### config.mk
export PLATFORM = ihp-sg13g2
export DESIGN_NAME = sm_arbiter
export DESIGN_NICKNAME = d
export VERILOG_FILES = /design/src/rtl/sm_arbiter.sv
export SDC_FILE = /design/constraint.sdc
export NUM_CORES = 1
export LEC_CHECK = 0
export BUFFER_PORTS_ARGS = -buffer_cell sg13g2_buf_4
export CORE_ASPECT_RATIO = 1.5
export CORE_UTILIZATION = 45
export DETAILED_ROUTE_END_ITERATION = 12
export HOLD_SLACK_MARGIN = 0.05
export PLACE_DENSITY = 0.68
export SKIP_CTS_REPAIR_TIMING = 1
export SYNTH_ARGS = -nofsm -noshare
export SYNTH_HDL_FRONTEND = slang
export SYNTH_SLANG_ARGS = --single-unit
export TNS_END_PERCENT = 20
### constraint.sdc
create_clock -name clk -period 2.8 [get_ports clk]
set_input_delay 0.7 -clock clk [delete_from_list [all_inputs] [get_ports clk]]
set_output_delay 0.7 -clock clk [all_outputs]
set_load 0.01 [all_outputs]
### src/rtl/sm_arbiter.sv
// Round-robin arbiter sharing one byte-serial sign-magnitude multiplier between two requesters.
// Each operation: grant, strobe + operands, wait for the result (or time out), report it.
module sm_arbiter #(
    parameter int unsigned TIMEOUT = 63
) (
    input  logic        clk,
    input  logic        rst_b,
    input  logic        req0,
    input  logic        req1,
    input  logic [7:0]  x0,
    input  logic [7:0]  y0,
    input  logic [7:0]  x1,
    input  logic [7:0]  y1,
    output logic        gnt0,
    output logic        gnt1,
    output logic        done0,
    output logic        done1,
    output logic [15:0] res0,
    output logic [15:0] res1,
    output logic        err0,
    output logic        err1,
    output logic        m_bgn,
    output logic [7:0]  m_ibus,
    input  logic [7:0]  m_obus,
    input  logic        m_fin
);

    localparam int unsigned CNT_W = 8;
    localparam logic [CNT_W-1:0] CNT_LAST = CNT_W'(TIMEOUT - 1);

    typedef enum logic [2:0] {
        ST_IDLE,
        ST_START,
        ST_OPX,
        ST_OPY,
        ST_WAIT,
        ST_DONE
    } state_t;

    state_t            state_q;
    logic              ptr_q;
    logic              owner_q;
    logic [7:0]        opx_q;
    logic [7:0]        opy_q;
    logic [7:0]        cap_hi_q;
    logic [7:0]        cap_lo_q;
    logic [CNT_W-1:0]  cnt_q;
    logic              gnt0_q;
    logic              gnt1_q;
    logic              done0_q;
    logic              done1_q;
    logic [15:0]       res0_q;
    logic [15:0]       res1_q;
    logic              err0_q;
    logic              err1_q;
    logic              m_bgn_q;
    logic [7:0]        m_ibus_q;

    logic              pick1_c;
    logic              last_wait_c;

    // Requester 1 wins when it is alone or when the pointer favours it.
    always_comb begin
        pick1_c     = req1 & (~req0 | ptr_q);
        last_wait_c = (cnt_q == CNT_LAST);
    end

    always_ff @(posedge clk) begin
        if (rst_b) begin
            state_q  <= ST_IDLE;
            ptr_q    <= 1'b0;
            owner_q  <= 1'b0;
            opx_q    <= 8'h00;
            opy_q    <= 8'h00;
            cap_hi_q <= 8'h00;
            cap_lo_q <= 8'h00;
            cnt_q    <= '0;
            gnt0_q   <= 1'b0;
            gnt1_q   <= 1'b0;
            done0_q  <= 1'b0;
            done1_q  <= 1'b0;
            res0_q   <= 16'h0000;
            res1_q   <= 16'h0000;
            err0_q   <= 1'b0;
            err1_q   <= 1'b0;
            m_bgn_q  <= 1'b0;
            m_ibus_q <= 8'h00;
        end else begin
            done0_q <= 1'b0;
            done1_q <= 1'b0;
            case (state_q)
                ST_IDLE: begin
                    if (req0 || req1) begin
                        owner_q  <= pick1_c;
                        opx_q    <= pick1_c ? x1 : x0;
                        opy_q    <= pick1_c ? y1 : y0;
                        gnt0_q   <= ~pick1_c;
                        gnt1_q   <= pick1_c;
                        m_bgn_q  <= 1'b1;
                        m_ibus_q <= 8'h00;
                        state_q  <= ST_START;
                    end
                end
                ST_START: begin
                    m_bgn_q  <= 1'b0;
                    m_ibus_q <= opx_q;
                    state_q  <= ST_OPX;
                end
                ST_OPX: begin
                    m_ibus_q <= opy_q;
                    state_q  <= ST_OPY;
                end
                ST_OPY: begin
                    m_ibus_q <= 8'h00;
                    cnt_q    <= '0;
                    cap_hi_q <= 8'h00;
                    cap_lo_q <= 8'h00;
                    state_q  <= ST_WAIT;
                end
                ST_WAIT: begin
                    // Result is the two bytes captured before the cycle m_fin is seen.
                    cap_hi_q <= cap_lo_q;
                    cap_lo_q <= m_obus;
                    cnt_q    <= cnt_q + CNT_W'(1);
                    if (m_fin || last_wait_c) begin
                        state_q <= ST_DONE;
                        if (owner_q) begin
                            done1_q <= 1'b1;
                            res1_q  <= m_fin ? {cap_hi_q, cap_lo_q} : 16'h0000;
                            err1_q  <= ~m_fin;
                        end else begin
                            done0_q <= 1'b1;
                            res0_q  <= m_fin ? {cap_hi_q, cap_lo_q} : 16'h0000;
                            err0_q  <= ~m_fin;
                        end
                    end
                end
                ST_DONE: begin
                    gnt0_q  <= 1'b0;
                    gnt1_q  <= 1'b0;
                    ptr_q   <= ~owner_q;
                    state_q <= ST_IDLE;
                end
                default: begin
                    state_q <= ST_IDLE;
                end
            endcase
        end
    end

    assign gnt0   = gnt0_q;
    assign gnt1   = gnt1_q;
    assign done0  = done0_q;
    assign done1  = done1_q;
    assign res0   = res0_q;
    assign res1   = res1_q;
    assign err0   = err0_q;
    assign err1   = err1_q;
    assign m_bgn  = m_bgn_q;
    assign m_ibus = m_ibus_q;

endmodule

After elaboration in Yosys (flattened, before gate mapping)
Index checks and enable logic that the tools add are counted.
{"block": "classes", "add_sub_neg": 1, "n_eq_ne": 8, "muxes": 19, "bitwise": 8, "n_reduce_logical": 15}
{"operator": "$pmux 8 s2", "count": 3}
{"operator": "$pmux 8 s4", "count": 1}
{"operator": "$mux 8", "count": 3}
{"operator": "$mux 16", "count": 1}
{"operator": "$pmux 3 s5", "count": 1}
{"operator": "$reduce_and 2->1", "count": 5}
{"operator": "$add 8x1->8 const B", "count": 1}
{"operator": "$eq 8x6->1 const B", "count": 1}
{"operator": "$eq 3x2->1 const B", "count": 2}
{"operator": "$eq 3x3->1 const B", "count": 2}
{"operator": "$mux 3", "count": 2}
{"operator": "$not 1->1", "count": 6}
{"operator": "$pmux 1 s2", "count": 3}
{"operator": "$reduce_and 3->1", "count": 2}
{"operator": "$reduce_bool 2->1", "count": 3}
{"operator": "$mux 1", "count": 5}
{"operator": "$ne 2x2->1 const B", "count": 2}
{"operator": "$reduce_bool 4->1", "count": 1}
{"operator": "$eq 3x1->1 const B", "count": 1}
{"operator": "$logic_not 3->1", "count": 1}
{"operator": "$reduce_or 3->1", "count": 1}
{"operator": "$logic_or 1x1->1", "count": 2}
{"operator": "$and 1x1->1", "count": 1}
{"operator": "$or 1x1->1", "count": 1}
{"block": "totals", "reg_bits": 92, "input_bits": 45, "wordCells": 69}

Longest topological paths before layout
Gate-level depths: netlist (run 1).
{"block": "depth", "ltp_word": 6, "ltp_mapped": 8, "ltp_nobuf": 4}

Least setup slack after synthesis (run 1)
No wires, ideal clock.
{"block": "synth_timing", "kind": "in2reg", "from": "in req1", "to": "reg opx_q[0]", "setup_ps": 125, "arrival_time_ps": 1296, "required_ps": 2675, "path_slack_ps": 1379, "path_stages": 5, "path_buffers": 2, "path_cell_list": "buf_1 > nand2_1 > buf_1 > a21oi_1 > a21oi_1"}
{"block": "synth_between", "elab_chain_len": 2, "word_cells_on_any_way": 4}
{"element": "start, declared", "line": "9", "source": "input logic req1,"}
{"element": "$and 1x1->1 / $logic_or 1x1->1 (equally long branches)", "line": "64, 93"}
{"element": "$mux 8 / $reduce_and 2->1 (equally long branches)"}
{"element": "end signal, assigned", "line": "95", "source": "opx_q <= pick1_c ? x1 : x0;"}
{"element": "end, declared", "line": "43", "source": "logic [7:0] opx_q;"}
Several ways; a longest one is shown, not always the timed one.
A chain may end at the register's enable or synchronous reset.

==> results of run 1 <==
placed cells by master, fill, tap and decap left out, types with 2 or more instances in the layout:
cell,count
and4_1,2
a22oi_1,29
inv_1,43
nor3_1,10
nor2_1,29
and3_1,17
buf_16,16
or2_1,22
buf_1,45
mux2_1,2
nand3b_1,5
tiehi,92
a21oi_1,54
nand2b_1,16
nor4_1,2
nand4_1,5
dfrbpq_1,92
nor2b_1,6
buf_4,91
nand2_1,15
nand3_1,24
o21ai_1,54
worst max-delay path: cells and delay by family:
kind	cells	cell delay (ns)
buf+inv	6	0.93
compound gates	2	0.17
routing by layer:
| metal | vias to the layer above | track usage |
|---|---|---|
| Metal1 | 2006 | - |
| Metal2 | 1627 | 0.2163 |
| Metal3 | 74 | 0.1057 |
| Metal4 | 0 | 0 |
| Metal5 | - | 0 |
path summary, 6_finish.rpt:
| check | from | end | slack (ns) | depth (start not counted) |
|---|---|---|---|---|
| hold / removal | m_ibus[1] | m_ibus[1] | 0.30 | 2 |
| setup / recovery | rst_b | opy_q[1] | 1.17 | 8 |
| hold reg to reg | m_ibus[1] | m_ibus[1] | 0.30 | 2 |
| setup reg to reg | state_q[2] | opy_q[1] | 1.23 | 8 |
sequential cells by signal, summed over array words and instances, names as in the netlist, 3 cells and up:
signal / cells
cnt_q: 8
opx_q: 8
res0: 16
opy_q: 8
cap_hi_q: 8
res1: 16
state_q: 3
cap_lo_q: 8
m_ibus: 8
power by group through the flow:
stage                     Clock (mW)  Sequential (mW)  Combinational [mW]
after detailed placement           0             1.88               0.199
final                           1.24             1.86               0.202
after floorplan                    0             1.87               0.142
after global placement             0             1.88               0.194
after global routing            1.31             1.87               0.227
after CTS                       1.27             1.86               0.201
cell families (layout without fill, tap and decap cells):
group / after synthesis / in the layout
simple gates: 156 / 156
flops: 92 / 92
compound gates: 139 / 139
buf+inv: 77 / 196
other cells: 1 / 92
mux: 2 / 2
xor+xnor: 1 / 1
area by class of cell:
class	count	area (um2)	share of cell area
Inverter	39	212.3	0.01997
Sequential cell	92	4507	0.4240
Clock inverter	4	21.77	0.002048
Tie cell	92	667.7	0.06281
Clock buffer	17	749.3	0.07049
Multi-Input combinational cell	298	2825	0.2657
Timing Repair Buffer	136	1647	0.1550
==> impl_metrics.yaml, run 1 <==
sta:
  report.final.slew_viol_count: 0
  tns_ns: 0
  setup_slack_ns: 1.170
  finalClockSkew_ns: 0.004378
  post-route-period-util: 0.5821
  fmax_mhz: 613.5
  drv_fanout: 1
  tightest_slew_ns: 0.4530
  finalHoldViolCount: 0
  finalSetupViolations: 0
  fin_hold_ws_ns: 0.2974
  period_minus_slack_ns: 1.630
  max_slew_margin: 0.8193
  rsz0062_at_grt: "no"
yosys:
  synth.most_common_cell: "dfrbpq_1"
  netlist_area_um2: 8000
  yosysSeqAreaShare: 0.5635
  synth_xor_area_frac: 0.001815
  synthFlopType: "dfrbpq_1"
  ys_warn_count: 1
  synth.distinct_cells: 30
  synthMuxAreaShare: 0.004537
  synth-compound-area-share: 0.1652
  ys_ff_latch: 92
  synthTopCellsByCount: "dfrbpq_1, a21oi_1, o21ai_1"
  synth.avg_cell_area_um2: 17.09
  synth-simple-area-share: 0.1815
  yosysTopAreaCell: "dfrbpq_1"
  synth_area_leaders: "dfrbpq_1, a21oi_1, o21ai_1, a22oi_1, nand3_1"
  syn_inst: 468
  synth_top_area_frac: 0.5635
  synth_comb_area_leader: "simple AND/OR/NAND/NOR gates"
floorplanning:
  initial_utilization: 0.4645
  dieWidth_um: 143.9
  die_height_um: 198.3
  taps: 0
  ios: 92
  core.rowCount: 42
  coreArea_um2: 17220
  fp.dieArea_um2: 28530
global_route:
  globalRouteTotalUtil: 0.07788
  antenna_found_initial: 0
  grt_pass1_wl_mm: 24.88
  first_global_vias: 3858
  overflow: 0
  grt_max_degree: 17
clock_tree:
  clockBufferDepth: 2
  cts_tree: "built"
  cts_buffers: 17
  cts.clk_slew.worst_paths_ns: 0.03
  cts_max_level: 4
  cts.sinks: 92
  cts-root-buf: "buf_8"
  clk_latency_ns: 0.29
drt:
  topRoutingLayerUsed: "Metal4"
  vias: 3707
  wl_metal3_mm: 5.958
  wl_mm: 15.49
  wl_per_cell_um: 22.85
  wl_metal4_um: 526
  ant_nets: 0
  drt_iter0_markers: 197
  viasPerCell: 5.468
  drc_errors: 0
  drtPass1Iterations: 4
  wl_metal2_mm: 9.006
outcome:
  status: "finished with violations"
  violations: "fanout limit"
worst_setup_path:
  critPathMaxFanout: 8
  critical-path-max-stage-delay_ns: 0.20
  endpoint_kind: "register"
  cpMostUsedCell: "buf_1"
  worst-setup-path-type: "input port to register"
  crit_slowest_cell: "buf_1"
  arrival_ns: 1.79
  cp_cell_sequence: "buf_4 -> buf_1 -> inv_1 -> buf_1 -> buf_1 -> buf_1 -> o21ai_1 -> a21oi_1"
  crit_required_ns: 2.96
  cp-start-kind: "input port"
placement:
  place_hpwl_mm: 12.59
  gp_congestion: 0.5269
  port_buffers: 91
  place_ws_ns: 0.8799
  dp.cells: 657
  place_area_um2: 9859
final_layout:
  postLayoutCoreUtil: 0.6173
  final_cells: 678
  nNetsFinal: 721
  drive_gt1_frac: 0.1637
  syn2layout_area_growth_pct: 32.89
  antenna_cells: 0
  fillCellCount: 916
  fin_area_um2: 10630
power_and_ir_drop:
  swShare: 0.1576
  intPower_mw: 2.786
  clockPowerShare: 0.376
  power.switching_uw: 521.2
  p_leak_nw: 476.2
  p_seq_frac: 0.563
  fin_total_pwr_mw: 3.307
  p_comb_frac: 0.061
  p_per_area_nw_per_um2: 311.1
  irDropWorstVdd_uv: 4590
job:
  maxCapViolations: 0
hold_path:
  worstHoldPathType: "register to register"
No activity file was read; power rests on OpenSTA's default activity.
==> run 2: changes to the inputs <==
--- a/config.mk
+++ b/config.mk
@@ -5,6 +5,7 @@
 export SDC_FILE = /design/constraint.sdc
 export NUM_CORES = 1
 export LEC_CHECK = 0
+export ABC_AREA = 1
 export BUFFER_PORTS_ARGS = -buffer_cell sg13g2_buf_4
 export CORE_ASPECT_RATIO = 1.5
 export CORE_UTILIZATION = 45
==> constraint.sdc (replaced) <==
create_clock -name clk -period 1.5 [get_ports clk]
set_input_delay 0.375 -clock clk [delete_from_list [all_inputs] [get_ports clk]]
set_output_delay 0.375 -clock clk [all_outputs]
set_load 0.01 [all_outputs]
==> run 2 against run 1 <==
  * The flow still finishes with violations (fanout limit)
  * Cell area is 1.3% higher
  * Clock power is 88% higher
  * Via count is 3.4% higher
  * Synthesized cell count is 7.5% higher
  * Critical path type is now register to register
  * Largest cell class unchanged
==> impl_metrics.yaml, run 2 <==
outcome:
  status: "finished with violations"
  violations: "fanout limit"
clock_tree:
  clk_latency_ns: 0.30
  clockBufferDepth: 2
  cts.sinks: 92
  cts.clk_slew.worst_paths_ns: 0.03
  cts_buffers: 17
  cts-root-buf: "buf_8"
  cts_max_level: 4
  cts_tree: "built"
sta:
  tns_ns: 0
  setup_slack_ns: 0.2090
  post-route-period-util: 0.8606
  tightest_slew_ns: 0.3103
  max_slew_margin: 0.8762
  finalSetupViolations: 0
  report.final.slew_viol_count: 0
  fmax_mhz: 774.6
  period_minus_slack_ns: 1.291
  finalHoldViolCount: 0
  rsz0062_at_grt: "no"
  finalClockSkew_ns: 0.008764
  drv_fanout: 1
hold_path:
  worstHoldPathType: "input port to register"
  hold-path-cell-count: 2
job:
  maxCapViolations: 0
worst_setup_path:
  cp.buffers_inverters: 2
  arrival_ns: 1.47
  crit_required_ns: 1.68
  rr_startpoint: "cnt_q[3]"
  critPathMaxFanout: 8
  endpoint_kind: "register"
  crit_slowest_cell: "dfrbpq_1"
  endpoint: "res0[6]"
  cp_cell_sequence: "nand3_1 -> nor2_1 -> nand2_1 -> nand2_2 -> buf_1 -> buf_1 -> nand4_1 -> nand2_1 -> nor2_1"
  worst-setup-path-type: "register to register"
  critical-path-max-stage-delay_ns: 0.21
  crit_family: "simple AND/OR/NAND/NOR gates"
  critical_path_depth: 9
  cp-start-kind: "register"
  reg2reg_slack_ns: 0.21
  r2r-end: "res0[6]"
  r2r_cells: 9
  critPathLaunch: "cnt_q[3]"
power_and_ir_drop:
  power.switching_mw: 1.082
  p_seq_frac: 0.558
  p_per_area_nw_per_um2: 595.2
  irDropWorstVdd_uv: 9821
  clockPowerShare: 0.363
  p_leak_nw: 458.9
  swShare: 0.1689
  intPower_mw: 5.325
  p_comb_frac: 0.079
floorplanning:
  taps: 0
  fp.dieArea_um2: 28360
  dieWidth_um: 143.5
  die_height_um: 197.7
  ios: 92
  initial_utilization: 0.4631
  coreArea_um2: 17150
  core.rowCount: 42
drt:
  drc_errors: 0
  drt_iter0_markers: 222
  drtPass1Iterations: 4
  wl_mm: 15.44
  viasPerCell: 5.265
  wl_per_cell_um: 21.21
  ant_nets: 0
  vias: 3833
placement:
  place_hpwl_mm: 12.37
  port_buffers: 91
  place_ws_ns: 0.1533
  gp_congestion: 0.5417
global_route:
  grt_max_degree: 17
  globalRouteTotalUtil: 0.07678
  first_global_vias: 3894
  grt_pass1_wl_mm: 24.36
  overflow: 0
  antenna_found_initial: 0
yosys:
  synth.most_common_cell: "nand2_1"
  synthFlopType: "dfrbpq_1"
  synth_area_leaders: "dfrbpq_1, nand2_1, nor2_1, a21oi_1, a22oi_1"
  yosysSeqAreaShare: 0.5677
  synthTopCellsByCount: "nand2_1, dfrbpq_1, nor2_1"
  synth.distinct_cells: 21
  synth_top_area_frac: 0.5677
  yosysTopAreaCell: "dfrbpq_1"
  ys_ff_latch: 92
  syn_inst: 503
  ys_warn_count: 1
  netlist_area_um2: 7940
  synth.avg_cell_area_um2: 15.78
final_layout:
  final_cell_mix: "nand2_1, dfrbpq_1, tiehi"
  syn2layout_area_growth_pct: 35.60
  antenna_cells: 0
  drive_gt1_frac: 0.1662
  seq_area_um2: 4507
  fillCellCount: 936
  multiInputGateArea_um2: 2914
  nNetsFinal: 771
  mostFrequentLayoutCell: "nand2_1"
==> run 2: metal layers <==
metal | vias up | wire (um) | track usage
Metal5 | - | 0 | 0
Metal4 | 0 | 427 | 0
Metal3 | 63 | 6382 | 0.1146
Metal2 | 1664 | 8633 | 0.2005
Metal1 | 2106 | - | -
==> run 2: per-stage QoR <==
stage	total power, mW	utilization	hold slack (ns)	cells	area, um2
after floorplan	3.918	-	0.2896	594	8600
after global placement	4.097	0.5830	0.2863	707	9996
after detailed placement	4.108	0.5830	0.2888	707	9996
after CTS	6.460	0.6279	0.2138	728	10770
after global routing	6.621	0.6279	0.2136	728	10770
final	6.408	0.6279	0.2267	728	10770
==> run 2: worst min path at each step <==
stage | start | endpoint
2_1_floorplan | cnt_q[4] | cnt_q[4]
3_3_place_gp | err0 | err0
3_5_place_dp | err1 | err1
4_1_cts | rst_b | m_ibus[3]
5_1_grt | rst_b | m_ibus[3]
6_report | rst_b | m_ibus[3]
==> run 2: cell families (layout without fill, tap and decap cells) <==
group	Yosys count	count (layout)	share of synthesized area
and+or+nand+nor	237	237	0.2363
AOI/OAI and AO/OA	108	108	0.1306
DFF	92	92	0.5677
buffers and inverters	65	199	0.06445
other	1	92	0.0009142
==> run 2: cell type report <==
type,count,area share
flip-flops and latches,92,0.4186
multi-input cells,345,0.2706
repair buffers,146,0.1608
clock buffers,17,0.06960
tie cells,92,0.06202
inverters,32,0.01635
clock inverters,4,0.002022
==> run 2: power by group through the flow <==
| stage | Combinational (mW) | Clock (mW) | Sequential, mW |
|---|---|---|---|
| 2_1_floorplan | 0.323 | 0 | 3.59 |
| 3_5_place_dp | 0.501 | 0 | 3.61 |
| 6_report | 0.505 | 2.33 | 3.58 |
| 3_3_place_gp | 0.493 | 0 | 3.60 |
| 4_1_cts | 0.505 | 2.38 | 3.58 |
| 5_1_grt | 0.571 | 2.46 | 3.59 |
==> run 3: changes to the inputs <==
--- a/config.mk
+++ b/config.mk
@@ -9,6 +9,7 @@
 export BUFFER_PORTS_ARGS = -buffer_cell sg13g2_buf_4
 export CORE_ASPECT_RATIO = 1.5
 export CORE_UTILIZATION = 45
+export CTS_BUF_LIST = sg13g2_buf_4
 export DETAILED_ROUTE_END_ITERATION = 12
 export HOLD_SLACK_MARGIN = 0.05
 export PLACE_DENSITY = 0.68
==> run 3 against run 2 <==
  * The run still ends with fanout limit unresolved
  * Clock skew is 0.0022 ns lower
  * Non-clock buffer count stayed put
  * Sequential share of layout area is 2.0 points higher
  * Highest routed layer unchanged
==> impl_metrics.yaml, run 3 (same netlist as run 2, synthesis figures left out) <==
drt:
  drc_errors: 0
  viasPerCell: 5.245
  drtPass1Iterations: 4
  wl_metal4_um: 367
  vias: 3818
  wl_metal2_mm: 8.540
  ant_nets: 0
  wl_per_cell_um: 20.95
  wl_mm: 15.25
  drt_iter0_markers: 220
  wl_metal3_mm: 6.345
sta:
  tightest_slew_ns: 0.3051
  post-route-period-util: 0.8685
  tns_ns: 0
  finalHoldViolCount: 0
  max_slew_margin: 0.8783
  period_minus_slack_ns: 1.303
  drv_fanout: 1
  report.final.slew_viol_count: 0
  finalSetupViolations: 0
  fmax_mhz: 767.6
  finalClockSkew_ns: 0.006575
  rsz0062_at_grt: "no"
clock_tree:
  clk_latency_ns: 0.29
  clockBufferDepth: 2
  cts-root-buf: "buf_4"
  cts_max_level: 4
  cts_buffers: 17
  cts.clk_slew.worst_paths_ns: 0.05
  cts_tree: "built"
  cts.sinks: 92
final_layout:
  drive_gt1_frac: 0.1662
  final_cell_mix: "nand2_1, buf_4, dfrbpq_1, tiehi, nor2_1"
  nNetsFinal: 771
  antenna_cells: 0
  syn2layout_area_growth_pct: 29.27
  fillCellCount: 985
  mostFrequentLayoutCell: "nand2_1"
global_route:
  grt_max_degree: 17
  grt_pass1_wl_mm: 23.93
  antenna_found_initial: 0
  first_global_vias: 3872
  overflow: 0
  globalRouteTotalUtil: 0.07476
worst_setup_path:
  worst-setup-path-type: "register to register"
  arrival_ns: 1.48
  cp-start-kind: "register"
  endpoint_kind: "register"
  critPathMaxFanout: 8
  crit_required_ns: 1.67
floorplanning:
  core.rowCount: 42
  fp.dieArea_um2: 28360
  ios: 92
  taps: 0
  coreArea_um2: 17150
  die_height_um: 197.7
  dieWidth_um: 143.5
  initial_utilization: 0.4631
placement:
  gp_congestion: 0.5417
  place_hpwl_mm: 12.37
  port_buffers: 91
outcome:
  violations: "fanout limit"
  status: "finished with violations"
power_and_ir_drop:
  p_leak_nw: 471.1
  fin_total_pwr_mw: 4.995
  p_per_area_nw_per_um2: 486.7
  irDropWorstVdd_uv: 9993
job:
  maxCapViolations: 0
hold_path:
  worstHoldPathType: "input port to register"
[run 3: worst paths after layout]
kind / start / endpoint / slack (ns) / depth (start not counted)
setup / recovery: cnt_q[3] / res0[6] / 0.20 / 9
hold / removal: rst_b / m_ibus[3] / 0.24 / 2
setup reg to reg: cnt_q[3] / res0[6] / 0.20 / 9
hold reg to reg: err1 / err1 / 0.30 / 2
[run 3: through the flow]
step	cell area, um2	instances	worst slack, ns	util	hold WS (ns)
after CTS	10260	728	0.1993	0.5986	0.2199
after global routing	10260	728	0.04940	0.5986	0.2088
final	10260	728	0.1973	0.5986	0.2371
after detailed placement	9996	707	0.1533	0.5830	0.2888
after floorplan	8600	594	0.3469	-	0.2896
after global placement	9996	707	0.1823	0.5830	0.2863
[run 3: layout make-up]
type / count / area [um2] / area share
Sequential cell: 92 / 4507 / 0.4391
Multi-Input combinational cell: 345 / 2914 / 0.2839
Timing Repair Buffer: 146 / 1731 / 0.1686
Tie cell: 92 / 667.7 / 0.06505
Clock buffer: 17 / 246.8 / 0.02404
Inverter: 32 / 176.0 / 0.01715
Clock inverter: 4 / 21.77 / 0.002121
[run 3: metal layers]
layer	vias to the layer above	part of all wire	track usage
Metal1	2097	-	-
Metal2	1649	0.56	0.1938
Metal3	72	0.42	0.1127
Metal4	0	0.024	0
Metal5	-	0	0
[run 3: where the power goes]
| part | switching [mW] | total (mW) | internal (mW) |
|---|---|---|---|
| combinational | 0.298 | 0.504 | 0.206 |
| sequential | 0.0616 | 3.56 | 3.50 |
| clock | 0.506 | 0.928 | 0.421 |
| total | 0.866 | 5.00 | 4.13 |
[run 3: worst max-delay path, cell delays in order (launching register included)]
cell and delay [ns]:
dfrbpq_1 0.22, nand3_1 0.14, nor2_1 0.08, nand2_1 0.08, nand2_2 0.09, buf_1 0.17, buf_1 0.18, nand4_1 0.14
nand2_1 0.07, nor2_1 0.03
